--- config.mk ---
export PLATFORM = ihp-sg13g2
export DESIGN_NAME = rr_sel_arbiter
export DESIGN_NICKNAME = d
export VERILOG_FILES = /design/src/rtl/rr_sel_arbiter_pkg.sv /design/src/rtl/rr_pick.sv /design/src/rtl/rr_sel_arbiter.sv
export SDC_FILE = /design/constraint.sdc
export NUM_CORES = 1
export LEC_CHECK = 0
export CAP_MARGIN = 20
export CORE_UTILIZATION = 55
export DETAILED_ROUTE_END_ITERATION = 12
export DONT_BUFFER_PORTS = 1
export PLACE_DENSITY = 0.75
export SKIP_LAST_GASP = 1
export SYNTH_ARGS = -nofsm -noshare
export SYNTH_HDL_FRONTEND = slang
export SYNTH_HIERARCHICAL = 1
export SYNTH_SLANG_ARGS = --single-unit
--- constraint.sdc ---
create_clock -name clk -period 1.7 [get_ports clk]
set_input_delay 0.34 -clock clk [delete_from_list [all_inputs] [get_ports clk]]
set_output_delay 0.34 -clock clk [all_outputs]
set_load 0.03 [all_outputs]
--- src/rtl/rr_sel_arbiter_pkg.sv ---
// Shared types and constants for the round-robin select arbiter.
// Imported by the picker and the arbiter top.
package rr_sel_arbiter_pkg;

  localparam int N_REQ = 8;
  localparam int IDX_W = 3;

  typedef enum logic [1:0] {
    IDLE,
    GRANT,
    GAP
  } state_t;

endpackage

--- src/rtl/rr_pick.sv ---
// Combinational round-robin picker: returns the first asserted request
// at or above ptr, wrapping from the top index back to 0.
module rr_pick
  import rr_sel_arbiter_pkg::*;
(
  input  logic [N_REQ-1:0] req,
  input  logic [IDX_W-1:0] ptr,
  output logic             found,
  output logic [IDX_W-1:0] idx
);

  logic [IDX_W-1:0] cand;

  // Walk offsets from farthest to nearest so the nearest hit wins.
  always_comb begin
    found = 1'b0;
    idx   = ptr;
    cand  = ptr;
    for (int i = N_REQ - 1; i >= 0; i--) begin
      cand = ptr + IDX_W'(i);
      if (req[cand]) begin
        found = 1'b1;
        idx   = cand;
      end
    end
  end

endmodule

--- src/rtl/rr_sel_arbiter.sv ---
// Round-robin arbiter with bounded hold time and a one-cycle gap
// between grants; all outputs are registered.
module rr_sel_arbiter
  import rr_sel_arbiter_pkg::*;
#(
  parameter int MAX_HOLD = 16
) (
  input  logic             clk,
  input  logic             rst_n,
  input  logic [N_REQ-1:0] req,
  output logic [N_REQ-1:0] gnt,
  output logic [IDX_W-1:0] sel,
  output logic             sel_en,
  output logic             busy
);

  localparam int HW = $clog2(MAX_HOLD);
  localparam logic [HW-1:0] HOLD_LAST = HW'(MAX_HOLD - 1);

  state_t           state;
  logic [IDX_W-1:0] ptr;
  logic [HW-1:0]    hold_cnt;
  logic             armed;
  logic             found;
  logic [IDX_W-1:0] idx;

  rr_pick u_pick (
    .req   (req),
    .ptr   (ptr),
    .found (found),
    .idx   (idx)
  );

  // armed blocks arbitration on the first edge after reset release.
  always_ff @(posedge clk or negedge rst_n) begin
    if (!rst_n) begin
      state    <= IDLE;
      gnt      <= '0;
      sel      <= '0;
      sel_en   <= 1'b0;
      busy     <= 1'b0;
      ptr      <= '0;
      hold_cnt <= '0;
      armed    <= 1'b0;
    end else begin
      armed <= 1'b1;
      unique case (state)
        IDLE, GAP: begin
          if (found && (armed || state == GAP)) begin
            state    <= GRANT;
            gnt      <= N_REQ'(1) << idx;
            sel      <= idx;
            sel_en   <= 1'b1;
            busy     <= 1'b1;
            hold_cnt <= '0;
          end else begin
            state <= IDLE;
            busy  <= 1'b0;
          end
        end
        GRANT: begin
          if (!req[sel] || hold_cnt == HOLD_LAST) begin
            state    <= GAP;
            gnt      <= '0;
            sel_en   <= 1'b0;
            ptr      <= sel + 1'b1;
            hold_cnt <= '0;
          end else begin
            hold_cnt <= hold_cnt + 1'b1;
          end
        end
        default: begin
          state  <= IDLE;
          gnt    <= '0;
          sel_en <= 1'b0;
          busy   <= 1'b0;
        end
      endcase
    end
  end

endmodule

==> impl_table.tex, run 1 <==
\begin{tabular}{lr}
\hline
Metric & Value \\
\hline
\multicolumn{2}{l}{\textbf{Logic synthesis}} \\
\quad Syn avg cell area & 15.94 um2 \\
\quad Syn Nets & 217 \\
\quad Main area contributors after synthesis & dfrbpq\_1 (34\%), mux2\_1 (11\%), mux4\_1 (8.1\%) \\
\quad Gate Count Post-Synth & 207 \\
\quad Synthesized flop and latch total & 23 \\
\quad Proportion of synthesized chip area in sequential cells & 0.3416 \\
\quad Number of warnings printed during yosys synthesis & 4 \\
\quad Post-synthesis instance area & 0.003299 mm2 \\
\quad Fraction of post-synthesis cell area in the top cell type by area & 0.3416 \\
\quad Library cell occupying the most area in the post-synthesis netlist & dfrbpq\_1 \\
\quad Number of distinct library cells after synthesis & 34 \\
\multicolumn{2}{l}{\textbf{STA}} \\
\quad Transition time at the pin with the least slew margin & 0.2875 ns \\
\quad Worst slew margin & 0.8853 \\
\quad Min Tclk post-route & 1.783 ns \\
\quad Final hold violation count & 0 \\
\quad Max Slew Vio Count & 0 \\
\quad Setup-violating endpoint count in the final report & 13 \\
\quad Final worst setup slack & -0.08313 ns \\
\quad Aggregate negative setup slack & -0.6544 ns \\
\quad Crit share post-route & 1.049 \\
\quad Worst Clk Skew & 0.003891 ns \\
\quad Achievable Freq & 0.5608 GHz \\
\quad Max-fanout violation count & 0 \\
\quad Setup repair after global routing missed its margin & yes \\
\multicolumn{2}{l}{\textbf{Hold path}} \\
\quad Min-delay worst type & in -> async \\
\multicolumn{2}{l}{\textbf{Setup path}} \\
\quad Worst EP required & 1.76 ns \\
\quad Capture instance of the worst register-to-register path & gnt[2] \\
\quad Worst reg-to-reg setup slack & -0.08 ns \\
\quad Worst-path fanout max & 5 \\
\quad Critical Path, Cell by Cell & buf\_8 > nand2\_2 > xnor2\_1 > buf\_1 > mux2\_1 > nor3\_2 > nor4\_2 > o21ai\_1 > xnor2\_1 > inv\_1 > nor3\_2 > a22oi\_1 > o21ai\_1 \\
\quad Count of cells along the worst register-to-register path & 13 \\
\quad Max incr delay on CP & 0.22 ns \\
\quad Type of the worst setup path & reg -> reg \\
\quad Startpoint Class & flop \\
\quad Critical path buffer and inverter count & 3 \\
\quad Kind of end point of the critical path & flop \\
\quad Endpoint arrival time on the critical path & 1.84 ns \\
\quad Critical path's top delay family & simple AND/OR/NAND/NOR gates \\
\quad Cell type of the slowest stage on the worst timing path & dfrbpq\_2 \\
\quad Launch instance of the worst register-to-register path & ptr[0] \\
\multicolumn{2}{l}{\textbf{Finish}} \\
\quad Total number of nets in the final design & 260 \\
\quad Footprint of the multi-input gates & 0.001865 mm2 \\
\quad Core Util, Final & 0.6316 \\
\quad Cell area after layout & 0.003667 mm2 \\
\quad Number of fillers in the final layout & 304 \\
\quad Commonest cells after routing, fill and taps aside & buf\_1 (29), inv\_1 (26), o21ai\_1 (26) \\
\quad Most frequent standard cell in the layout excluding fill and tap cells & buf\_1 \\
\quad Area growth from synthesis to layout & 11.17\% \\
\quad Fraction of layout instances using a drive strength above 1 & 0.1687 \\
\quad FF+latch area & 0.001130 mm2 \\
\quad Antenna diode count & 0 \\
\multicolumn{2}{l}{\textbf{Outcome}} \\
\quad Violated checks & setup timing \\
\quad Run status & finished with violations \\
\multicolumn{2}{l}{\textbf{Global route}} \\
\quad Number of antenna violations at the first check in global routing & 0 \\
\quad Overall global routing resource usage & 0.06944 \\
\quad Pin count of the biggest net entering global routing & 24 \\
\quad Vias in the first global route & 1570 \\
\quad Global-route wire length before repair & 9907 um \\
\quad Total overflow reported by the global router & 0 \\
\multicolumn{2}{l}{\textbf{Placed design}} \\
\quad HPWL Detailed & 5007 um \\
\quad Routability-driven placement congestion ratio & 0.4790 \\
\quad Buffers added on ports & 0 \\
\quad Post-Place Cell Area & 0.003371 mm2 \\
\multicolumn{2}{l}{\textbf{CTS}} \\
\quad TritonCTS clock tree & done \\
\quad Total number of H-tree levels & 2 \\
\quad Root buf cell & buf\_4 \\
\quad Clk pin slew, worst setup/hold paths & 0.05 ns \\
\quad Number of buffers on the longest clock path & 2 \\
\quad Hold bufs inserted after CTS & 0 \\
\quad Clock Latency Late Sink & 0.19 ns \\
\quad Cts bufs inserted & 5 \\
\quad CTS Sinks & 23 \\
\multicolumn{2}{l}{\textbf{Floorplan}} \\
\quad Die area & 0.01264 mm2 \\
\quad I/O pin count & 23 \\
\quad Die extent in y & 112.4 um \\
\quad Well tap count & 0 \\
\quad Number of placement rows & 20 \\
\quad Total core area & 0.005806 mm2 \\
\quad Starting Density & 0.5681 \\
\quad Die boundary width & 112.4 um \\
\multicolumn{2}{l}{\textbf{Drt}} \\
\quad Detail-routed net length per standard cell & 26.82 um \\
\quad Vias & 1747 \\
\quad Antenna-violating nets left & 0 \\
\quad Post-route Metal2 wirelength & 3680 um \\
\quad Total wirelength of the detailed-routed design & 6679 um \\
\quad Metal3 wire length & 2531 um \\
\quad Violation count after the first detailed-routing iteration & 170 \\
\quad DRC viols & 0 \\
\quad Metal4 Routed Length & 464 um \\
\quad Detail-routed via count per cell & 7.016 \\
\quad Length of the first detailed-routing pass in iterations & 4 \\
\multicolumn{2}{l}{\textbf{Run}} \\
\quad Number of max-capacitance violations reported & 0 \\
\hline
\end{tabular}
## area by class of cell
cell class	instances	share of cell area
clock buffers	5	0.01979
clock inverters	1	0.001484
inverters	26	0.03909
multi-input cells	146	0.5087
flip-flops and latches	23	0.3083
tie cells	1	0.001979
repair buffers	47	0.1207
## metal layers
metal	share of wire	track usage
Metal5	0.00030	0
Metal2	0.55	0.1879
Metal4	0.069	0
Metal3	0.38	0.1008
## worst reg2reg max path, stage delays in order (launching register included)
cell      delay (ns)
dfrbpq_2        0.22
buf_8           0.09
nand2_2         0.06
xnor2_1         0.15
buf_1           0.12
mux2_1          0.18
nor3_2          0.12
nor4_2          0.06
o21ai_1         0.12
xnor2_1         0.13
inv_1           0.06
nor3_2          0.17
a22oi_1         0.12
o21ai_1         0.05
## synth_stat cells
master and number:
or4_1 1, nor2b_1 6, and2_1 3, nand3_1 7
nand3b_1 2, nor3_1 10, buf_16 2, a22oi_1 14
a21oi_2 1, buf_1 2, nor4_1 2, a21oi_1 6
a21o_1 5, nor2_1 9, buf_8 2, or3_1 1
nand2_2 1, tiehi 1, dfrbpq_1 23, xor2_1 1
inv_1 26, or2_1 3, mux2_1 20, buf_4 3
nor2b_2 1, nor4_2 1, nand2_1 7, mux4_1 7
o21ai_1 26, nand2b_1 3, and3_1 1, xnor2_1 5
nand4_1 3, buf_2 2
## cell families (layout without fill, tap and decap cells)
group	Yosys count	after routing	share of synthesized area
xor+xnor	6	6	0.02641
compound gates	52	52	0.1577
simple gates	61	61	0.1733
mux	27	27	0.1909
other cells	1	1	0.002201
buf+inv	37	79	0.1078
flops	23	23	0.3416
## metrics by stage
stage	instances	worst slack (ns)	hold WS [ns]
finish	249	-0.08313	0.2500
floorplan	207	0.006157	0.2636
global route	249	-0.1992	0.2398
CTS	236	-0.02363	0.2493
detailed placement	226	-0.1340	0.2786
global placement	226	-0.03244	0.2775
## how the worst max path moves through the flow
stage	startpoint	to	cells past startpoint
4_1_cts	ptr[0]	gnt[5]	12
2_1_floorplan	req[2]	gnt[2]	12
5_1_grt	ptr[0]	gnt[2]	13
3_5_place_dp	ptr[0]	gnt[2]	12
6_report	ptr[0]	gnt[2]	13
3_3_place_gp	ptr[0]	gnt[2]	12
## state kept, by name, summed over array words and instances, names as in the netlist
| signal | flops |
|---|---|
| busy | 1 |
| armed | 1 |
| gnt | 8 |
| hold_cnt | 4 |
| ptr | 3 |
| sel_en | 1 |
| sel | 3 |
| state | 2 |
## repair_timing
action / in CTS / in global routing
endpoints found under the setup margin: 14 / 18
setup buffers: 4 / 14
pin swaps: 7 / 20
resized for setup: 4 / 20
Power of run 1 is not shown: default switching activity piles up to over one toggle a cycle in this logic, so the estimate is an artifact.
==> run 2, diff against run 1 <==
Settings changed: ABC_AREA set to 1, BUFFER_PORTS_ARGS set to -buffer_cell sg13g2_buf_2, CORE_UTILIZATION 55 to 54, DONT_BUFFER_PORTS 1 to unset, PLACE_DENSITY 0.75 to 0.78.
==> run 2 against run 1 <==
The flow still finishes with violations (setup timing); die area increased by 3.4%; count of clock-buffer cells in the layout is the same; design area increased by 8.2%; first-iteration DRC count fell by 50%; utilization grew 3.5 points; synthesized cell count is 25% higher; wire length shrank 5.0%; flip-flop and latch count unchanged; via count rose by 3.2%; register-to-register slack gained 0.07 ns; critical path depth rose by 3; maximum frequency up 4.1%; critical endpoint is now gnt[1]; highest routed layer is now Metal4.
==> impl_table.tex, run 2 <==
\begin{tabular}{lr}
\hline
Metric & Value \\
\hline
\multicolumn{2}{l}{\textbf{Outcome}} \\
\quad Run status & finished with violations (unchanged) \\
\quad Violated checks & setup timing (unchanged) \\
\multicolumn{2}{l}{\textbf{Setup path}} \\
\quad Launch instance of the worst register-to-register path & ptr[0] (unchanged) \\
\quad Worst reg-to-reg setup slack & -0.01 ns (was -0.08 ns) \\
\quad Worst EP required & 1.77 ns (was 1.76 ns) \\
\quad Kind of end point of the critical path & flop (unchanged) \\
\quad Startpoint Class & flop (unchanged) \\
\quad Count of cells along the worst register-to-register path & 16 (was 13) \\
\quad Launching instance or port of the critical path & ptr[0] (unchanged) \\
\quad Capture instance of the worst register-to-register path & gnt[1] (was gnt[2]) \\
\quad Endpoint arrival time on the critical path & 1.78 ns (was 1.84 ns) \\
\quad Type of the worst setup path & reg -> reg (unchanged) \\
\quad Crit path to & gnt[1] (was gnt[2]) \\
\quad Worst-path fanout max & 8 (was 5) \\
\multicolumn{2}{l}{\textbf{Finish}} \\
\quad Core Util, Final & 0.6665 (was 0.6316) \\
\quad Fin cells & 326 (was 249) \\
\quad Register ranked first by flip-flop count & gnt (unchanged) \\
\quad Number of fillers in the final layout & 316 (was 304) \\
\quad Footprint of the multi-input gates & 0.001985 mm2 (was 0.001865 mm2) \\
\quad Flip-flop count of the largest register after layout & 8 (unchanged) \\
\quad Area growth from synthesis to layout & 16.65\% (was 11.17\%) \\
\quad Antenna diode count & 0 (unchanged) \\
\quad Commonest cells after routing, fill and taps aside & nand2\_1 (49), nand2\_2 (40), buf\_1 (36) (was buf\_1 (29), inv\_1 (26), o21ai\_1 (26)) \\
\quad Total number of nets in the final design & 337 (was 260) \\
\quad Registers with the highest flip-flop counts & gnt: 8 flops, hold\_cnt: 4 flops (unchanged) \\
\quad FF+latch area & 0.001130 mm2 (unchanged) \\
\quad Most frequent standard cell in the layout excluding fill and tap cells & nand2\_1 (was buf\_1) \\
\quad Fraction of layout instances using a drive strength above 1 & 0.3405 (was 0.1687) \\
\multicolumn{2}{l}{\textbf{Logic synthesis}} \\
\quad Syn Nets & 269 (was 217) \\
\quad Proportion of synthesized chip area in sequential cells & 0.3314 (was 0.3416) \\
\quad Most numerous cell in the Yosys netlist & nand2\_1 \\
\quad Number of warnings printed during yosys synthesis & 4 (unchanged) \\
\quad Library cell occupying the most area in the post-synthesis netlist & dfrbpq\_1 (unchanged) \\
\quad Synthesized flop and latch total & 23 (unchanged) \\
\quad Fraction of post-synthesis cell area in the top cell type by area & 0.3314 (was 0.3416) \\
\quad Main area contributors after synthesis & dfrbpq\_1 (33\%), nand2\_1 (16\%), nand3\_1 (8.8\%) (was dfrbpq\_1 (34\%), mux2\_1 (11\%), mux4\_1 (8.1\%)) \\
\quad Top cell types by occurrence after synthesis & nand2\_1 (76), nand3\_1 (33), dfrbpq\_1 (23) (was inv\_1 (26), o21ai\_1 (26), dfrbpq\_1 (23)) \\
\quad Number of distinct library cells after synthesis & 27 (was 34) \\
\quad Top\_reg\_cell synth & dfrbpq\_1 (unchanged) \\
\quad Gate Count Post-Synth & 259 (was 207) \\
\quad Syn avg cell area & 13.13 um2 (was 15.94 um2) \\
\quad Post-synthesis instance area & 0.003400 mm2 (was 0.003299 mm2) \\
\multicolumn{2}{l}{\textbf{STA}} \\
\quad Final hold violation count & 0 (unchanged) \\
\quad Crit share post-route & 1.008 (was 1.049) \\
\quad Setup-violating endpoint count in the final report & 7 (was 13) \\
\quad Setup repair after global routing missed its margin & yes (unchanged) \\
\quad Worst slew margin & 0.8906 (was 0.8853) \\
\quad Min Tclk post-route & 1.713 ns (was 1.783 ns) \\
\quad Aggregate negative setup slack & -0.03702 ns (was -0.6544 ns) \\
\quad Transition time at the pin with the least slew margin & 0.2743 ns (was 0.2875 ns) \\
\quad Worst Clk Skew & 0.005127 ns (was 0.003891 ns) \\
\quad Max-fanout violation count & 0 (unchanged) \\
\quad Final worst setup slack & -0.01294 ns (was -0.08313 ns) \\
\quad Achievable Freq & 0.5838 GHz (was 0.5608 GHz) \\
\quad Max Slew Vio Count & 0 (unchanged) \\
\multicolumn{2}{l}{\textbf{Floorplan}} \\
\quad I/O pin count & 23 (unchanged) \\
\quad Die extent in y & 114.4 um (was 112.4 um) \\
\quad Number of placement rows & 20 (unchanged) \\
\quad Well tap count & 0 (unchanged) \\
\quad Starting Density & 0.5713 (was 0.5681) \\
\quad Total core area & 0.005951 mm2 (was 0.005806 mm2) \\
\quad Die area & 0.01308 mm2 (was 0.01264 mm2) \\
\quad Die boundary width & 114.4 um (was 112.4 um) \\
\multicolumn{2}{l}{\textbf{Global route}} \\
\quad Vias in the first global route & 1720 (was 1570) \\
\quad Overall global routing resource usage & 0.06343 (was 0.06944) \\
\quad Global-route wire length before repair & 9532 um (was 9907 um) \\
\quad Pin count of the biggest net entering global routing & 9 (was 24) \\
\quad Number of antenna violations at the first check in global routing & 0 (unchanged) \\
\quad Total overflow reported by the global router & 0 (unchanged) \\
\multicolumn{2}{l}{\textbf{Run}} \\
\quad Number of max-capacitance violations reported & 0 (unchanged) \\
\multicolumn{2}{l}{\textbf{CTS}} \\
\quad Cts bufs inserted & 5 (unchanged) \\
\quad Hold bufs inserted after CTS & 0 (unchanged) \\
\quad Clk pin slew, worst setup/hold paths & 0.05 ns (about the same) \\
\quad Root buf cell & buf\_4 (unchanged) \\
\quad Number of buffers on the longest clock path & 2 (unchanged) \\
\quad Total number of H-tree levels & 2 (unchanged) \\
\quad TritonCTS clock tree & done (unchanged) \\
\quad Clock Latency Late Sink & 0.19 ns (about the same) \\
\quad CTS Sinks & 23 (unchanged) \\
\multicolumn{2}{l}{\textbf{Hold path}} \\
\quad Hold path startpoint & gnt[5] \\
\quad Min-delay worst type & reg -> reg (was in -> async) \\
\multicolumn{2}{l}{\textbf{Drt}} \\
\quad Violation count after the first detailed-routing iteration & 85 (was 170) \\
\quad Detail-routed net length per standard cell & 19.45 um (was 26.82 um) \\
\quad DRC viols & 0 (unchanged) \\
\quad Detail-routed via count per cell & 5.531 (was 7.016) \\
\quad Antenna-violating nets left & 0 (unchanged) \\
\quad Total wirelength of the detailed-routed design & 6342 um (was 6679 um) \\
\quad Length of the first detailed-routing pass in iterations & 4 (unchanged) \\
\quad Vias & 1803 (was 1747) \\
\multicolumn{2}{l}{\textbf{Placed design}} \\
\quad Buffers added on ports & 22 (was 0) \\
\quad Placed Cells incl. Taps & 309 (was 226) \\
\quad HPWL Detailed & 4679 um (was 5007 um) \\
\quad Routability-driven placement congestion ratio & 0.4829 (was 0.4790) \\
\hline
\end{tabular}
==> run 2: changes by cell type after synthesis, moves of 4 or more <==
cell     delta
nand2_1    +69
nand3_1    +26
mux2_1     -20
o21ai_1    -16
a22oi_1    -14
nand2_2    +12
nor2_2     +11
nor2_1      +8
mux4_1      -7
inv_1       -5
buf_16      +4
==> run 2: stage by stage <==
step	hold WS (ns)	setup slack (ns)	area, um2
2_1_floorplan	0.2806	0.1502	3400
3_3_place_gp	0.2742	-0.03852	3596
3_5_place_dp	0.2781	-0.07705	3596
4_1_cts	0.2913	0.004649	3689
5_1_grt	0.3005	-0.1779	3966
6_report	0.2861	-0.01294	3966
==> run 2: layer usage <==
layer	wire, um	part of all wire	track usage
Metal2	3525	0.56	0.1661
Metal3	2511	0.40	0.09543
Metal4	305	0.048	0.0007366
Metal5	0	0	0
==> run 2: cell type report <==
type | count | area share
Multi-Input combinational cell | 203 | 0.5005
Sequential cell | 23 | 0.2850
Timing Repair Buffer | 69 | 0.1500
Inverter | 24 | 0.04300
Clock buffer | 5 | 0.01830
Tie cell | 1 | 0.001830
Clock inverter | 1 | 0.001372
==> run 2: cell families after synthesis <==
kind of cell              share of synthesized area
DFF                                          0.3314
AOI/OAI and AO/OA                           0.05336
and+or+nand+nor                              0.4354
xor gates and xnor gates                    0.04269
other                                      0.002134
buffers and inverters                        0.1350
==> run 2: worst min path at each step <==
| stage | endpoint | slack [ns] | cells past startpoint |
|---|---|---|---|
| after floorplan | hold_cnt[3] | 0.28 | 2 |
| after global placement | gnt[3] | 0.27 | 2 |
| after detailed placement | gnt[5] | 0.28 | 2 |
| after CTS | gnt[1] | 0.29 | 2 |
| after global routing | sel_en | 0.30 | 2 |
| final | gnt[5] | 0.29 | 2 |
==> run 2: critical path, cell delays in order, from the launching register on <==
cell      delay (ns)
dfrbpq_2        0.21
buf_8           0.09
xnor2_1         0.12
buf_2           0.13
nand2_2         0.05
nand2_2         0.05
nor2_2          0.04
nor2_2          0.08
nand2_2         0.09
buf_1           0.09
nor2_2          0.06
a21oi_2         0.06
xnor2_1         0.12
buf_2           0.13
nor3_2          0.10
nand3_1         0.10
nand2_1         0.05
==> run 2: timing repair <==
item                       CTS  global route
setup buffers                0            11
setup endpoints to repair    6            18
resized for setup            5            46
gates cloned                 0             0
pin swaps                    2            31
Power of run 2 is left out for the same reason.
